===== src/rtl/minc_pkg.sv =====
// Shared definitions for the minc stack CPU: ROM geometry, loader frame constants and FSM states.
package minc_pkg;

    localparam int unsigned MINC_ADDR_W    = 8;
    localparam int unsigned MINC_INSN_W    = 12;
    localparam logic [7:0]  MINC_SYNC_BYTE = 8'hA5;

    typedef enum logic [2:0] {
        StIdle,
        StCount,
        StHi,
        StLo,
        StWrite,
        StChk,
        StDone,
        StErr
    } loader_state_t;

endpackage


===== src/rtl/minc_prog_loader.sv =====
// Program loader: turns a SYNC/COUNT/{HI,LO}*/CHK byte stream into instruction ROM writes and
// releases the CPU from reset only once a checksum-valid image has been written.
module minc_prog_loader
    import minc_pkg::*;
#(
    parameter int unsigned ADDR_W = MINC_ADDR_W,
    parameter int unsigned INSN_W = MINC_INSN_W,
    parameter logic [7:0]  SYNC   = MINC_SYNC_BYTE
) (
    input  logic              CLK,
    input  logic              nRESET,
    input  logic [7:0]        rx_data,
    input  logic              rx_valid,
    output logic              rx_ready,
    output logic              rom_we,
    output logic [ADDR_W-1:0] rom_waddr,
    output logic [INSN_W-1:0] rom_wdata,
    output logic              cpu_nreset,
    output logic              busy,
    output logic              done,
    output logic              err
);

    localparam int unsigned HI_W = INSN_W - 8;

    loader_state_t   state;
    logic            run;
    logic [7:0]      csum;
    logic [ADDR_W:0] words_left;
    logic            accept;
    logic            hi_bad;
    logic [7:0]      chk_sum;

    // run keeps rx_ready low while nRESET is asserted and rises on the first clock after release
    assign rx_ready = run & (state != StWrite);
    assign accept   = rx_valid & rx_ready;
    assign hi_bad   = |(rx_data >> HI_W);
    assign chk_sum  = csum + rx_data;

    always_ff @(posedge CLK or negedge nRESET) begin
        if (!nRESET) begin
            state      <= StIdle;
            run        <= 1'b0;
            rom_we     <= 1'b0;
            rom_waddr  <= '0;
            rom_wdata  <= '0;
            cpu_nreset <= 1'b0;
            busy       <= 1'b0;
            done       <= 1'b0;
            err        <= 1'b0;
            csum       <= '0;
            words_left <= '0;
        end else begin
            run    <= 1'b1;
            rom_we <= 1'b0;
            case (state)
                StIdle, StDone, StErr: begin
                    if (accept && rx_data == SYNC) begin
                        state      <= StCount;
                        done       <= 1'b0;
                        err        <= 1'b0;
                        cpu_nreset <= 1'b0;
                        busy       <= 1'b1;
                        rom_waddr  <= '0;
                        csum       <= '0;
                    end
                end
                StCount: begin
                    if (accept) begin
                        // A zero count selects the full ROM
                        words_left <= (rx_data == 8'd0) ? {1'b1, {ADDR_W{1'b0}}}
                                                        : (ADDR_W+1)'(rx_data);
                        csum       <= chk_sum;
                        state      <= StHi;
                    end
                end
                StHi: begin
                    if (accept) begin
                        if (hi_bad) begin
                            state <= StErr;
                            err   <= 1'b1;
                            busy  <= 1'b0;
                        end else begin
                            rom_wdata[INSN_W-1:8] <= rx_data[HI_W-1:0];
                            csum                  <= chk_sum;
                            state                 <= StLo;
                        end
                    end
                end
                StLo: begin
                    if (accept) begin
                        rom_wdata[7:0] <= rx_data;
                        csum           <= chk_sum;
                        rom_we         <= 1'b1;
                        state          <= StWrite;
                    end
                end
                StWrite: begin
                    rom_waddr  <= rom_waddr + 1'b1;
                    words_left <= words_left - 1'b1;
                    state      <= (words_left == (ADDR_W+1)'(1)) ? StChk : StHi;
                end
                StChk: begin
                    if (accept) begin
                        busy <= 1'b0;
                        if (chk_sum == 8'd0) begin
                            state      <= StDone;
                            done       <= 1'b1;
                            cpu_nreset <= 1'b1;
                        end else begin
                            state <= StErr;
                            err   <= 1'b1;
                        end
                    end
                end
                default: state <= StIdle;
            endcase
        end
    end

endmodule


===== config.mk =====
export PLATFORM = asap7
export DESIGN_NAME = minc_prog_loader
export DESIGN_NICKNAME = d
export VERILOG_FILES = /design/src/rtl/minc_pkg.sv /design/src/rtl/minc_prog_loader.sv
export SDC_FILE = /design/constraint.sdc
export NUM_CORES = 1
export LEC_CHECK = 0
export ABC_AREA = 0
export BUFFER_PORTS_ARGS = -buffer_cell BUFx2_ASAP7_75t_R
export CORE_MARGIN = 1
export CORE_UTILIZATION = 48
export CORNER = BC
export DETAILED_ROUTE_END_ITERATION = 12
export HOLD_SLACK_MARGIN = 12.0
export PLACE_DENSITY = 0.72
export SYNTH_ARGS = -nofsm -noshare
export SYNTH_HDL_FRONTEND = slang
export SYNTH_SLANG_ARGS = --single-unit

===== constraint.sdc =====
# times in ps, capacitances in fF
create_clock -name CLK -period 320 [get_ports CLK]
set_clock_uncertainty 15 [all_clocks]
set_input_delay 16 -clock CLK [delete_from_list [all_inputs] [get_ports CLK]]
set_output_delay 16 -clock CLK [all_outputs]
set_load 3 [all_outputs]

==> results of run 1 <==
through the flow:
step	instance area, um2	util (%)	power [uW]
finish	50.91	59.71	1110
global route	50.91	59.71	1147
CTS	50.84	59.63	1109
detailed placement	47.59	55.81	985.0
global placement	47.59	55.81	981.8
floorplan	43.87	-	899.6
timing repair:
| item | CTS | global route |
|---|---|---|
| setup buffers | 0 | 0 |
| hold endpoints to repair | 77 | 1 |
| hold buffers | 36 | 1 |
sequential cells by signal (all words and copies together) (netlist names), 3 cells and up:
register	cells
csum	8
rom_waddr	8
rom_wdata	12
state	3
words_left	9
logic make-up (layout without fill, tap and decap cells):
kind of cell             after synthesis  after routing  share of synthesized area, %
AO/OA/AOI/OAI                         94             94                         25.78
XOR/XNOR                              13             13                         5.010
adder cells (fa/ha/maj)                5              5                         1.740
other                                  1             46                        0.1044
flip-flops                            45             45                         40.71
AND/OR/NAND/NOR                       84             84                         18.89
buffers and inverters                 60            131                         7.759
cell usage in the layout, fill, tap and decap left out, types with 9 or more instances in the layout:
| cell type | instances |
|---|---|
| BUFx2_ASAP7_75t_R | 78 |
| INVx1_ASAP7_75t_R | 46 |
| TIEHIx1_ASAP7_75t_R | 46 |
| DFFASRHQNx1_ASAP7_75t_R | 45 |
| AO21x1_ASAP7_75t_R | 33 |
| AND2x2_ASAP7_75t_R | 20 |
| NOR2x1_ASAP7_75t_R | 13 |
| AND3x1_ASAP7_75t_R | 12 |
| NAND2x1_ASAP7_75t_R | 12 |
| OA21x2_ASAP7_75t_R | 11 |
| OAI21x1_ASAP7_75t_R | 9 |
worst register-to-register path: cells and delay by family (launching register included):
family          cells  stage delay [ps]
compound gates      3              121
flops               1               72
simple gates        4               66
final timing paths:
kind / cells after the start / start / slack (ps) / endpoint
worst min register to register: 1 / busy$_DFFE_PN0P_ / 23 / busy$_DFFE_PN0P_
max in group asynchronous: 4 / nRESET / 244 / rom_waddr[4]$_DFFE_PN0P_
min in group CLK: 5 / rx_data[3] / 18 / rom_wdata[3]$_DFFE_PN0P_
worst max register to register: 7 / state[1]$_DFFE_PN0P_ / 33 / csum[0]$_DFFE_PN0P_
worst max-delay path: 7 / state[1]$_DFFE_PN0P_ / 33 / csum[0]$_DFFE_PN0P_
worst min-delay path: 4 / nRESET / 15 / rom_wdata[1]$_DFFE_PN0P_
layer usage:
| layer | vias to the layer above | share of wire (%) |
|---|---|---|
| M2 | 1770 | 38 |
| M6 | 0 | 0 |
| M4 | 27 | 9.3 |
| M5 | 0 | 3.3 |
| M7 | - | 0 |
| M1 | 1211 | - |
| M3 | 174 | 50 |
power groups by stage:
| stage | Combinational, uW | Sequential, uW | Clock (uW) |
|---|---|---|---|
| after floorplan | 550 | 349 | 0 |
| after global placement | 623 | 359 | 0 |
| after detailed placement | 625 | 360 | 0 |
| after CTS | 648 | 355 | 106 |
| after global routing | 674 | 360 | 112 |
| final | 649 | 356 | 105 |
area by class of cell:
| class | instances | area [um2] | share of cell area (%) |
|---|---|---|---|
| Inverter | 46 | 2.012 | 3.952 |
| Tie cell | 46 | 2.012 | 3.952 |
| Clock buffer | 5 | 0.3645 | 0.7159 |
| Tap cell | 68 | 1.983 | 3.895 |
| Clock inverter | 3 | 0.2624 | 0.5155 |
| Sequential cell | 45 | 17.06 | 33.51 |
| Multi-Input combinational cell | 196 | 21.55 | 42.33 |
| Timing Repair Buffer | 77 | 5.672 | 11.14 |
==> load_flow_metrics.sql, run 1 <==
INSERT INTO impl_metrics (metric_group, metric, value, unit) VALUES
('floorplan', 'num_io_pins', '37', ''),
('global_routing', 'm3_usage', '16.61', '%'),
('synth', 'synth_sequential_area_ratio', '40.71', '%'),
('timing', 'hold_ws', '15.28', 'ps'),
('run', 'maxCapViolations', '0', ''),
('placed_design', 'dp.final_hpwl', '586.9', 'um'),
('global_routing', 'global_route.usage.total', '8.022', '%'),
('power', 'p_leak', '0.02573', 'uW'),
('synth', 'yosys.area.top_type', 'DFFASRHQNx1_ASAP7_75t_R', ''),
('power', 'clock_network_fraction_of_design_power', '9.4', '%'),
('timing', 'rsz_0062_raised_after_global_routing', 'false', ''),
('run_status', 'result_of_the_run', 'complete, no violations', ''),
('power', 'power.net_switching', '478.1', 'uW'),
('synth', 'ys.flop_type', 'DFFASRHQNx1_ASAP7_75t_R', ''),
('power', 'p_int', '631.6', 'uW'),
('floorplan', 'start_util', '49.15', '%'),
('cells_and_area', 'antenna_cells', '0', ''),
('timing', 'finalCritPeriodShare', '89.78', '%'),
('hold_path', 'worst_hold_path_type', 'in -> async', ''),
('routing', 'm4_wirelength', '76', 'um'),
('timing', 'timing_hold_violations_final', '0', ''),
('timing', 'finalSetupViolations', '0', ''),
('power', 'seq_power_share', '32.1', '%'),
('setup_path', 'cp_data_required_time', '335', 'ps'),
('setup_path', 'critical_path.max_stage_delay', '72', 'ps'),
('clock_tree', 'numCtsBuffers', '5', ''),
('floorplan', 'x_dimension_of_the_die', '11.34', 'um'),
('floorplan', 'die_height', '11.34', 'um'),
('global_routing', 'use_m2', '18.03', '%'),
('placed_design', 'placement.io_buffers', '36', ''),
('routing', 'dr.first_iter.drc_count', '108', ''),
('global_routing', 'grt_busiest_layer', 'M2', ''),
('setup_path', 'cp-start-kind', 'flip-flop', ''),
('setup_path', 'crit_path_top_delay_cell', 'DFFASRHQNx1_ASAP7_75t_R', ''),
('cells_and_area', 'filler_cell_count', '459', ''),
('synth', 'yosysMostFrequentCell', 'INVx1_ASAP7_75t_R', ''),
('floorplan', 'floorplan.die_area', '128.7', 'um2'),
('clock_tree', 'tritoncts_clock_tree', 'done', ''),
('global_routing', 'first_global_vias', '2907', ''),
('clock_tree', 'clk_path_buf_depth', '2', ''),
('timing', 'maxSlewViolCount', '0', ''),
('synth', 'synth.top_cell.area_share', '40.71', '%'),
('timing', 'fin_setup_tns', '0', 'ps'),
('routing', 'drc_errors', '0', ''),
('global_routing', 'grt_pass1_wl', '1310', 'um'),
('clock_tree', 'tritoncts_num_sinks', '45', ''),
('power', 'power.density', '21800', 'nW/um2'),
('routing', 'routed_wl_per_cell', '1.689', 'um'),
('routing', 'route.final.wire_length', '821', 'um'),
('cells_and_area', 'finalNetCount', '429', ''),
('synth', 'synthTopCellsByArea', 'DFFASRHQNx1_ASAP7_75t_R, AO21x1_ASAP7_75t_R, INVx1_ASAP7_75t_R, AND2x2_ASAP7_75t_R, XNOR2x2_ASAP7_75t_R', ''),
('timing', 'timing.max_slew.rel_slack', '53.90', '%'),
('power', 'combinational_power_share', '58.5', '%'),
('power', 'switching_share', '43.08', '%'),
('timing', 'achievable-frequency', '3481', 'MHz'),
('placed_design', 'gp_routability_congestion', '0.5759', ''),
('synth', 'syn_area', '41.90', 'um2'),
('global_routing', 'grt.m4_usage', '2.249', '%'),
('floorplan', 'rows', '34', ''),
('clock_tree', 'htree_num_levels', '2', ''),
('cells_and_area', 'area_delta_synth_final', '21.50', '%'),
('cells_and_area', 'fraction_of_final_layout_cells_with_drive_strength_greater_than_1', '36.60', '%'),
('timing', 'timing.final.ws_setup', '32.71', 'ps'),
('setup_path', 'setup.worst_path.class', 'reg -> reg', ''),
('clock_tree', 'clkSlewWorstSetupHoldPaths', '35', 'ps'),
('timing', 'tightestPinTransition', '147.5', 'ps'),
('synth', 'synth_warnings', '1', ''),
('timing', 'period_minus_slack', '287.3', 'ps'),
('synth', 'synth_async_sr_flop_share', '100.0', '%'),
('routing', 'detail_route.first_pass.iterations', '3', ''),
('clock_tree', 'cts-resized-gates', '0', '');
Power figures use the tool's default switching activity.
==> run 2: changes to the inputs <==
- clock period: 320 -> 280 ps (I/O delays scaled with it)
==> run 2 against run 1 <==
  * Die area did not move
  * Clock power is 46% higher
  * Critical path depth grew 3
  * Combinational power rose by 18%
  * Final cell count up 1.4%
  * Worst hold slack worse by 2.4 ps
  * Critical path type unchanged
  * Largest power group unchanged
==> load_flow_metrics.sql, run 2 (synthesized netlist as in run 1, its figures left out) <==
INSERT INTO impl_metrics (metric_group, metric, value, unit) VALUES
('routing', 'number_of_routed_nets_with_antenna_violations', '0', ''),
('routing', 'm4_wirelength', '77', 'um'),
('routing', 'routedLengthm2', '305', 'um'),
('power', 'clock_network_fraction_of_design_power', '11.6', '%'),
('power', 'switching_share', '41.38', '%'),
('timing', 'timing.max_slew.rel_slack', '52.53', '%'),
('setup_path', 'cp-start-kind', 'flip-flop', ''),
('power', 'power.density', '25460', 'nW/um2'),
('power', 'combinational_power_share', '58.1', '%'),
('setup_path', 'arrival_time_of_the_worst_setup_path', '286', 'ps'),
('floorplan', 'num_io_pins', '37', ''),
('routing', 'via_count', '3190', ''),
('clock_tree', 'htree_num_levels', '2', ''),
('timing', 'maxSlewViolCount', '0', ''),
('setup_path', 'worstSetupEndpointType', 'flip-flop', ''),
('setup_path', 'reg2regPathDepth', '10', ''),
('floorplan', 'x_dimension_of_the_die', '11.34', 'um'),
('timing', 'timing_hold_violations_final', '0', ''),
('clock_tree', 'clk_path_buf_depth', '2', ''),
('cells_and_area', 'most_frequent_standard_cell_in_the_layout_excluding_fill_and_tap_cells', 'BUFx2_ASAP7_75t_R', ''),
('routing', 'dr.first_iter.drc_count', '39', ''),
('cells_and_area', 'fraction_of_final_layout_cells_with_drive_strength_greater_than_1', '37.88', '%'),
('routing', 'detail_route.first_pass.iterations', '3', ''),
('routing', 'route.final.wire_length', '816', 'um'),
('timing', 'fin_setup_tns', '0', 'ps'),
('setup_path', 'setup.worst_path.class', 'reg -> reg', ''),
('timing', 'rsz_0062_raised_after_global_routing', 'false', ''),
('floorplan', 'rows', '34', ''),
('cells_and_area', 'largest_registers_ranked_by_flip_flop_count', 'rom_wdata x12, words_left x9', ''),
('floorplan', 'start_util', '49.15', '%'),
('floorplan', 'floorplan.die_area', '128.7', 'um2'),
('cells_and_area', 'post-route-util', '60.76', '%'),
('timing', 'tightestPinTransition', '151.9', 'ps'),
('cells_and_area', 'finalNetCount', '436', ''),
('floorplan', 'coreArea', '85.26', 'um2'),
('cells_and_area', 'largest_register_ff_count', '12', ''),
('setup_path', 'cp_data_required_time', '294', 'ps'),
('clock_tree', 'clockRootBuffer', 'BUFx2_ASAP7_75t_R', ''),
('placed_design', 'placement.io_buffers', '36', ''),
('timing', 'achievable-frequency', '3675', 'MHz'),
('setup_path', 'worst_path_max_fanout', '3', ''),
('run_status', 'result_of_the_run', 'complete, no violations', ''),
('cells_and_area', 'filler_cell_count', '475', ''),
('power', 'seq_power_share', '30.4', '%'),
('global_routing', 'grt_overflow', '0', ''),
('routing', 'viasPerCell', '6.471', ''),
('routing', 'drc_errors', '0', ''),
('global_routing', 'first_global_vias', '2846', ''),
('routing', 'routed_wl_per_cell', '1.655', 'um'),
('cells_and_area', 'area_delta_synth_final', '23.63', '%'),
('power', 'p_leak', '0.02659', 'uW'),
('run', 'maxCapViolations', '0', ''),
('clock_tree', 'tritoncts_clock_tree', 'done', ''),
('timing', 'finalCritPeriodShare', '97.19', '%'),
('clock_tree', 'numCtsBuffers', '5', ''),
('clock_tree', 'clk-insertion-delay-late', '42', 'ps'),
('timing', 'period_minus_slack', '272.1', 'ps'),
('clock_tree', 'clkSlewWorstSetupHoldPaths', '32', 'ps'),
('routing', 'dr_wl_m3', '410', 'um'),
('placed_design', 'dp.final_hpwl', '584.7', 'um'),
('hold_path', 'worst_hold_path_type', 'in -> async', ''),
('power', 'p_int', '773.2', 'uW'),
('floorplan', 'die_height', '11.34', 'um'),
('cells_and_area', 'layout_common_cells', 'BUFx2_ASAP7_75t_R, INVx1_ASAP7_75t_R, TIEHIx1_ASAP7_75t_R, DFFASRHQNx1_ASAP7_75t_R, AO21x1_ASAP7_75t_R', ''),
('clock_tree', 'tritoncts_num_sinks', '45', ''),
('global_routing', 'global_route.usage.total', '8.193', '%'),
('global_routing', 'grt_start_max_net_pins', '46', ''),
('timing', 'finalSetupViolations', '0', ''),
('cells_and_area', 'antenna_cells', '0', ''),
('power', 'vdd_ir_drop_max', '6025', 'uV'),
('power', 'power.net_switching', '545.9', 'uW'),
('global_routing', 'grt_pass1_wl', '1341', 'um'),
('cells_and_area', 'top_register', 'rom_wdata', ''),
('placed_design', 'gp_routability_congestion', '0.5601', '');
==> run 2: changes by cell type in the layout (fill, tap and decap cells not counted), sizes merged <==
| cell | previous run | this run |
|---|---|---|
| BUF | 82 | 91 |
| INV | 49 | 47 |
==> run 2: metrics by stage <==
stage	instances	total power (uW)	hold WS, ps	cell area, um2	worst slack [ps]
6_report	493	1319	12.92	51.80	7.868
5_1_grt	493	1362	16.62	51.80	1.025
4_1_cts	491	1318	16.00	51.61	4.689
3_5_place_dp	447	1143	23.56	48.11	9.486
3_3_place_gp	447	1138	22.86	48.11	12.24
2_1_floorplan	347	1028	-17.90	43.87	-2.207
==> run 2: worst paths after layout <==
path                                     start                        end  slack, ps
setup / recovery           csum[0]$_DFFE_PN0P_           done$_DFFE_PN0P_          8
hold / removal                          nRESET        csum[3]$_DFFE_PN0P_         13
setup reg to reg           csum[0]$_DFFE_PN0P_           done$_DFFE_PN0P_          8
hold reg to reg               busy$_DFFE_PN0P_           busy$_DFFE_PN0P_         23
max in group asynchronous               nRESET  words_left[5]$_DFFE_PN0P_        200
min in group CLK                    rx_data[3]   rom_wdata[3]$_DFFE_PN0P_         17
==> run 2: what timing repair did <==
action / CTS / global route
setup buffers: 0 / 2
setup endpoints to repair: 0 / 1
endpoints found under the hold margin: 77 / 0
hold buffers: 36 / 0
resized for setup: 0 / 1
==> run 2: area by class of cell <==
cell class	count	area [um2]	area share [%]
clock buffers	7	0.7727	1.492
clock inverters	1	0.1021	0.1970
inverters	46	2.012	3.884
multi-input cells	196	21.56	41.63
flip-flops and latches	45	17.06	32.93
well taps	68	1.983	3.828
tie cells	46	2.012	3.884
repair buffers	84	6.299	12.16
==> run 2: layer usage <==
metal  vias up  share of wire (%)  global-route usage, %
M4          24                9.4                  1.927
M5           0                2.8                  2.232
M2        1771                 37                  18.86
M1        1225                  -                      -
M7           -                  0                      0
M6           0                  0                      0
M3         170                 50                  16.93
==> run 2: power by group through the flow <==
stage / logic [uW] / clock network [uW] / registers, uW
floorplan: 629 / 0 / 399
global placement: 732 / 0 / 406
detailed placement: 736 / 0 / 407
CTS: 764 / 153 / 401
global route: 797 / 159 / 406
finish: 766 / 153 / 400
==> run 2: worst max-delay path: stages, from the launching register on <==
cell,delay (ps)
DFFASRHQNx1_ASAP7_75t_R,48
INVx1_ASAP7_75t_R,10
AND2x2_ASAP7_75t_R,18
FAx1_ASAP7_75t_R,20
INVx1_ASAP7_75t_R,11
MAJx2_ASAP7_75t_R,22
AO221x1_ASAP7_75t_R,20
OA211x2_ASAP7_75t_R,26
XNOR2x2_ASAP7_75t_R,23
AND4x2_ASAP7_75t_R,28
AO32x1_ASAP7_75t_R,18
==> run 3: changes to the inputs <==
- ABC_AREA: 0 -> 1
- CELL_PAD_IN_SITES_DETAIL_PLACEMENT: not set -> 1
- CELL_PAD_IN_SITES_GLOBAL_PLACEMENT: not set -> 2
- CORE_UTILIZATION: 48 -> 39
- PLACE_DENSITY: 0.72 -> 0.85
==> run 3 against run 2 <==
  * Clock power is 17% higher
  * Sequential cell count unchanged
  * Synthesized cell count up 19%
  * Final cell count increased by 12%
  * Design area up 7.1%
  * Power increased by 16%
  * Non-clock buffer count fell by 7
  * Critical path type unchanged
==> load_flow_metrics.sql, run 3 <==
INSERT INTO impl_metrics (metric_group, metric, value, unit) VALUES
('run_status', 'result_of_the_run', 'complete, no violations', ''),
('synth', 'synth_cell_types', '35', ''),
('synth', 'number_of_standard_cells_after_synthesis', '360', ''),
('synth', 'synth_xor_area_share', '5.621', '%'),
('routing', 'viasPerCell', '5.906', ''),
('setup_path', 'timing.critical_path.max_delay_family', 'simple AND/OR/NAND/NOR gates', ''),
('setup_path', 'worstSetupEndpointType', 'flip-flop', ''),
('synth', 'synth_warnings', '1', ''),
('floorplan', 'floorplan.die_area', '164.3', 'um2'),
('cells_and_area', 'most_frequent_standard_cell_in_the_layout_excluding_fill_and_tap_cells', 'BUFx2_ASAP7_75t_R', ''),
('setup_path', 'cp_cell_sequence', 'NOR2x1, FAx1, INVx1, NOR2x1, OAI21x1, AOI21x1, NAND2x1, NOR2x1, NAND2x1, OAI21x1, AOI21x1', ''),
('synth', 'synth.top_cell.area_share', '37.37', '%'),
('setup_path', 'cp_data_required_time', '296', 'ps'),
('synth', 'yosys.area_share.simple', '25.65', '%'),
('global_routing', 'global_route.usage.total', '7.318', '%'),
('synth', 'syn_area', '45.65', 'um2'),
('synth', 'synthesis.area_per_instance', '0.1268', 'um2'),
('timing', 'period_minus_slack', '260.5', 'ps'),
('global_routing', 'grt_pass1_wl', '1561', 'um'),
('cells_and_area', 'largest_registers_ranked_by_flip_flop_count', 'rom_wdata x12, words_left x9', ''),
('clock_tree', 'cts-resized-gates', '0', ''),
('cells_and_area', 'fraction_of_final_layout_cells_with_drive_strength_greater_than_1', '27.31', '%'),
('clock_tree', 'cts_setup_buffers', '0', ''),
('timing', 'hold_ws', '14.67', 'ps'),
('setup_path', 'setup.worst_path.class', 'reg -> reg', ''),
('timing', 'timing.max_slew.rel_slack', '52.24', '%'),
('clock_tree', 'ctsHoldBuffers', '36', ''),
('floorplan', 'rows', '39', ''),
('setup_path', 'critical_path.max_stage_delay', '57', 'ps'),
('setup_path', 'crit_path_top_delay_cell', 'DFFASRHQNx1_ASAP7_75t_R', ''),
('synth', 'yosys.area.top_type', 'DFFASRHQNx1_ASAP7_75t_R', ''),
('placed_design', 'dp.final_hpwl', '693.1', 'um'),
('hold_path', 'worst_hold_path_type', 'in -> async', ''),
('clock_tree', 'htree_num_levels', '2', ''),
('floorplan', 'die_height', '12.82', 'um'),
('clock_tree', 'clockRootBuffer', 'BUFx4_ASAP7_75t_R', ''),
('setup_path', 'critPathBufInv', '1', ''),
('setup_path', 'r2r_start', 'csum[0]$_DFFE_PN0P_', ''),
('routing', 'number_of_routed_nets_with_antenna_violations', '0', ''),
('cells_and_area', 'largest_register_ff_count', '12', ''),
('global_routing', 'grt_overflow', '0', ''),
('cells_and_area', 'filler_cell_count', '832', ''),
('power', 'vdd_ir_drop_max', '9218', 'uV'),
('clock_tree', 'clk_path_buf_depth', '2', ''),
('clock_tree', 'clkSlewWorstSetupHoldPaths', '22', 'ps'),
('synth', 'synthTopCellsByArea', 'DFFASRHQNx1_ASAP7_75t_R, NOR2x1_ASAP7_75t_R, NAND2x1_ASAP7_75t_R, INVx1_ASAP7_75t_R, OAI21x1_ASAP7_75t_R', ''),
('setup_path', 'worstReg2RegEnd', 'err$_DFFE_PN0P_', ''),
('synth', 'synth.ff_latch_count', '45', ''),
('setup_path', 'cp-start-kind', 'flip-flop', ''),
('clock_tree', 'clk-insertion-delay-late', '44', 'ps'),
('floorplan', 'start_util', '40.34', '%'),
('synth', 'synth_sequential_area_ratio', '37.37', '%'),
('placed_design', 'placement_stage_cell_area', '51.79', 'um2'),
('global_routing', 'first_global_vias', '3322', ''),
('synth', 'synth.top_cells.by_count', 'INVx1_ASAP7_75t_R, NOR2x1_ASAP7_75t_R, DFFASRHQNx1_ASAP7_75t_R', ''),
('timing', 'tightestPinTransition', '152.8', 'ps'),
('placed_design', 'placement.io_buffers', '36', ''),
('floorplan', 'x_dimension_of_the_die', '12.82', 'um'),
('routing', 'detail_route.first_pass.iterations', '4', ''),
('timing', 'maxSlewViolCount', '0', ''),
('timing', 'finalSetupViolations', '0', ''),
('routing', 'routed_wl_per_cell', '1.684', 'um'),
('cells_and_area', 'seqCellArea', '17.06', 'um2'),
('power', 'power.density', '27630', 'nW/um2'),
('cells_and_area', 'antenna_cells', '0', ''),
('setup_path', 'crit_path_frequent_cell', 'NOR2x1_ASAP7_75t_R', ''),
('floorplan', 'num_io_pins', '37', ''),
('floorplan', 'coreArea', '113.2', 'um2'),
('setup_path', 'arrival_time_of_the_worst_setup_path', '276', 'ps'),
('placed_design', 'post-place-cells', '510', ''),
('cells_and_area', 'final_area', '55.48', 'um2'),
('synth', 'dominant_combinational_cell_family_by_area_after_synthesis', 'simple AND/OR/NAND/NOR gates', ''),
('cells_and_area', 'multi_input_comb_area', '24.16', 'um2'),
('timing', 'timing_hold_violations_final', '0', ''),
('synth', 'yosysMostFrequentCell', 'INVx1_ASAP7_75t_R', ''),
('synth', 'compound_gate_portion_of_the_synthesized_area', '21.21', '%'),
('synth', 'ys.flop_type', 'DFFASRHQNx1_ASAP7_75t_R', ''),
('clock_tree', 'tritoncts_num_sinks', '45', ''),
('cells_and_area', 'top_register', 'rom_wdata', ''),
('routing', 'route.final.wire_length', '933', 'um'),
('placed_design', 'gp_routability_congestion', '0.5150', ''),
('setup_path', 'r2r_setup_slack', '20', 'ps'),
('timing', 'finalCritPeriodShare', '93.03', '%'),
('timing', 'rsz_0062_raised_after_global_routing', 'false', ''),
('cells_and_area', 'instances_no_fill', '554', ''),
('cells_and_area', 'layout_common_cells', 'BUFx2_ASAP7_75t_R, INVx1_ASAP7_75t_R, NOR2x1_ASAP7_75t_R, TIEHIx1_ASAP7_75t_R, DFFASRHQNx1_ASAP7_75t_R', ''),
('cells_and_area', 'finalNetCount', '487', ''),
('cells_and_area', 'area_delta_synth_final', '21.53', '%'),
('timing', 'fin_setup_tns', '0', 'ps'),
('synth', 'synth_async_sr_flop_share', '100.0', '%'),
('routing', 'dr.first_iter.drc_count', '52', ''),
('power', 'p_leak', '0.02816', 'uW'),
('synth', 'yosys.area_share.adder', '0.4471', '%'),
('run', 'maxCapViolations', '0', ''),
('setup_path', 'reg2regPathDepth', '11', ''),
('setup_path', 'worst_path_max_fanout', '4', ''),
('global_routing', 'grt_start_max_net_pins', '46', ''),
('routing', 'drc_errors', '0', ''),
('clock_tree', 'tritoncts_clock_tree', 'done', ''),
('routing', 'via_count', '3272', ''),
('timing', 'achievable-frequency', '3839', 'MHz'),
('clock_tree', 'numCtsBuffers', '5', '');
-- run 3: cell count changes after synthesis, moves of 5 or more --
cell	previous run	this run
AO221x1_ASAP7_75t_R	8	3
AND2x2_ASAP7_75t_R	20	8
OA211x2_ASAP7_75t_R	7	0
INVx1_ASAP7_75t_R	46	67
AOI21x1_ASAP7_75t_R	6	14
AO21x1_ASAP7_75t_R	33	27
NOR2x1_ASAP7_75t_R	13	46
XOR2x2_ASAP7_75t_R	4	10
OA21x2_ASAP7_75t_R	11	6
NAND2x1_ASAP7_75t_R	12	38
OR2x2_ASAP7_75t_R	7	2
OAI21x1_ASAP7_75t_R	9	25
-- run 3: power by group --
part           internal, uW  leakage [uW]  switching (uW)
Clock                  93.3      0.000902            85.5
Combinational           396        0.0223             515
Sequential              339       0.00501             105
-- run 3: worst register-to-register path, stage by stage (launching register included) --
cell and delay, ps:
DFFASRHQNx1_ASAP7_75t_R 57, NOR2x1_ASAP7_75t_R 23, FAx1_ASAP7_75t_R 49, INVx1_ASAP7_75t_R 14, NOR2x1_ASAP7_75t_R 13, OAI21x1_ASAP7_75t_R 8, AOI21x1_ASAP7_75t_R 9, NAND2x1_ASAP7_75t_R 11
NOR2x1_ASAP7_75t_R 13, NAND2x1_ASAP7_75t_R 17, OAI21x1_ASAP7_75t_R 10, AOI21x1_ASAP7_75t_R 10
-- run 3: stage by stage --
| stage | util (%) | setup slack (ps) | total power [uW] |
|---|---|---|---|
| after floorplan | - | 31.27 | 1221 |
| after global placement | 45.77 | 24.77 | 1324 |
| after detailed placement | 45.77 | 22.11 | 1334 |
| after CTS | 49.03 | 17.38 | 1544 |
| after global routing | 49.03 | 8.347 | 1599 |
| final | 49.03 | 19.51 | 1533 |
-- run 3: how the worst max path moves through the flow --
| stage | from | end | slack, ps | cells after the start |
|---|---|---|---|---|
| 2_1_floorplan | state[1]$_DFFE_PN0P_ | csum[1]$_DFFE_PN0P_ | 31 | 12 |
| 3_3_place_gp | rx_data[0] | state[0]$_DFFE_PN0P_ | 25 | 13 |
| 3_5_place_dp | csum[0]$_DFFE_PN0P_ | err$_DFFE_PN0P_ | 22 | 11 |
| 4_1_cts | csum[0]$_DFFE_PN0P_ | err$_DFFE_PN0P_ | 17 | 11 |
| 5_1_grt | rx_data[0] | err$_DFFE_PN0P_ | 8 | 17 |
| 6_report | csum[0]$_DFFE_PN0P_ | err$_DFFE_PN0P_ | 20 | 11 |
-- run 3: cells by family (layout without fill, tap and decap cells) --
family	Yosys count	count (layout)
AO/OA/AOI/OAI	88	88
AND/OR/NAND/NOR	124	124
adder cells (fa/ha/maj)	1	1
flip-flops	45	45
other	1	46
XOR/XNOR	16	16
buffers and inverters	85	156
-- run 3: final cells by class --
type / count / share of cell area [%]
Inverter: 71 / 5.808
Clock buffer: 7 / 1.761
Clock inverter: 1 / 0.1577
Timing Repair Buffer: 77 / 10.25
Tap cell: 78 / 4.100
Multi-Input combinational cell: 229 / 43.55
Tie cell: 46 / 3.627
Sequential cell: 45 / 30.75
-- run 3: routing by layer --
metal,wire [um],track usage [%],vias up
M1,-,-,1323
M2,362,15.74,1816
M3,492,16.11,105
M4,54,1.700,28
M5,23,1.806,0
M6,0,0,0
M7,0,0,-
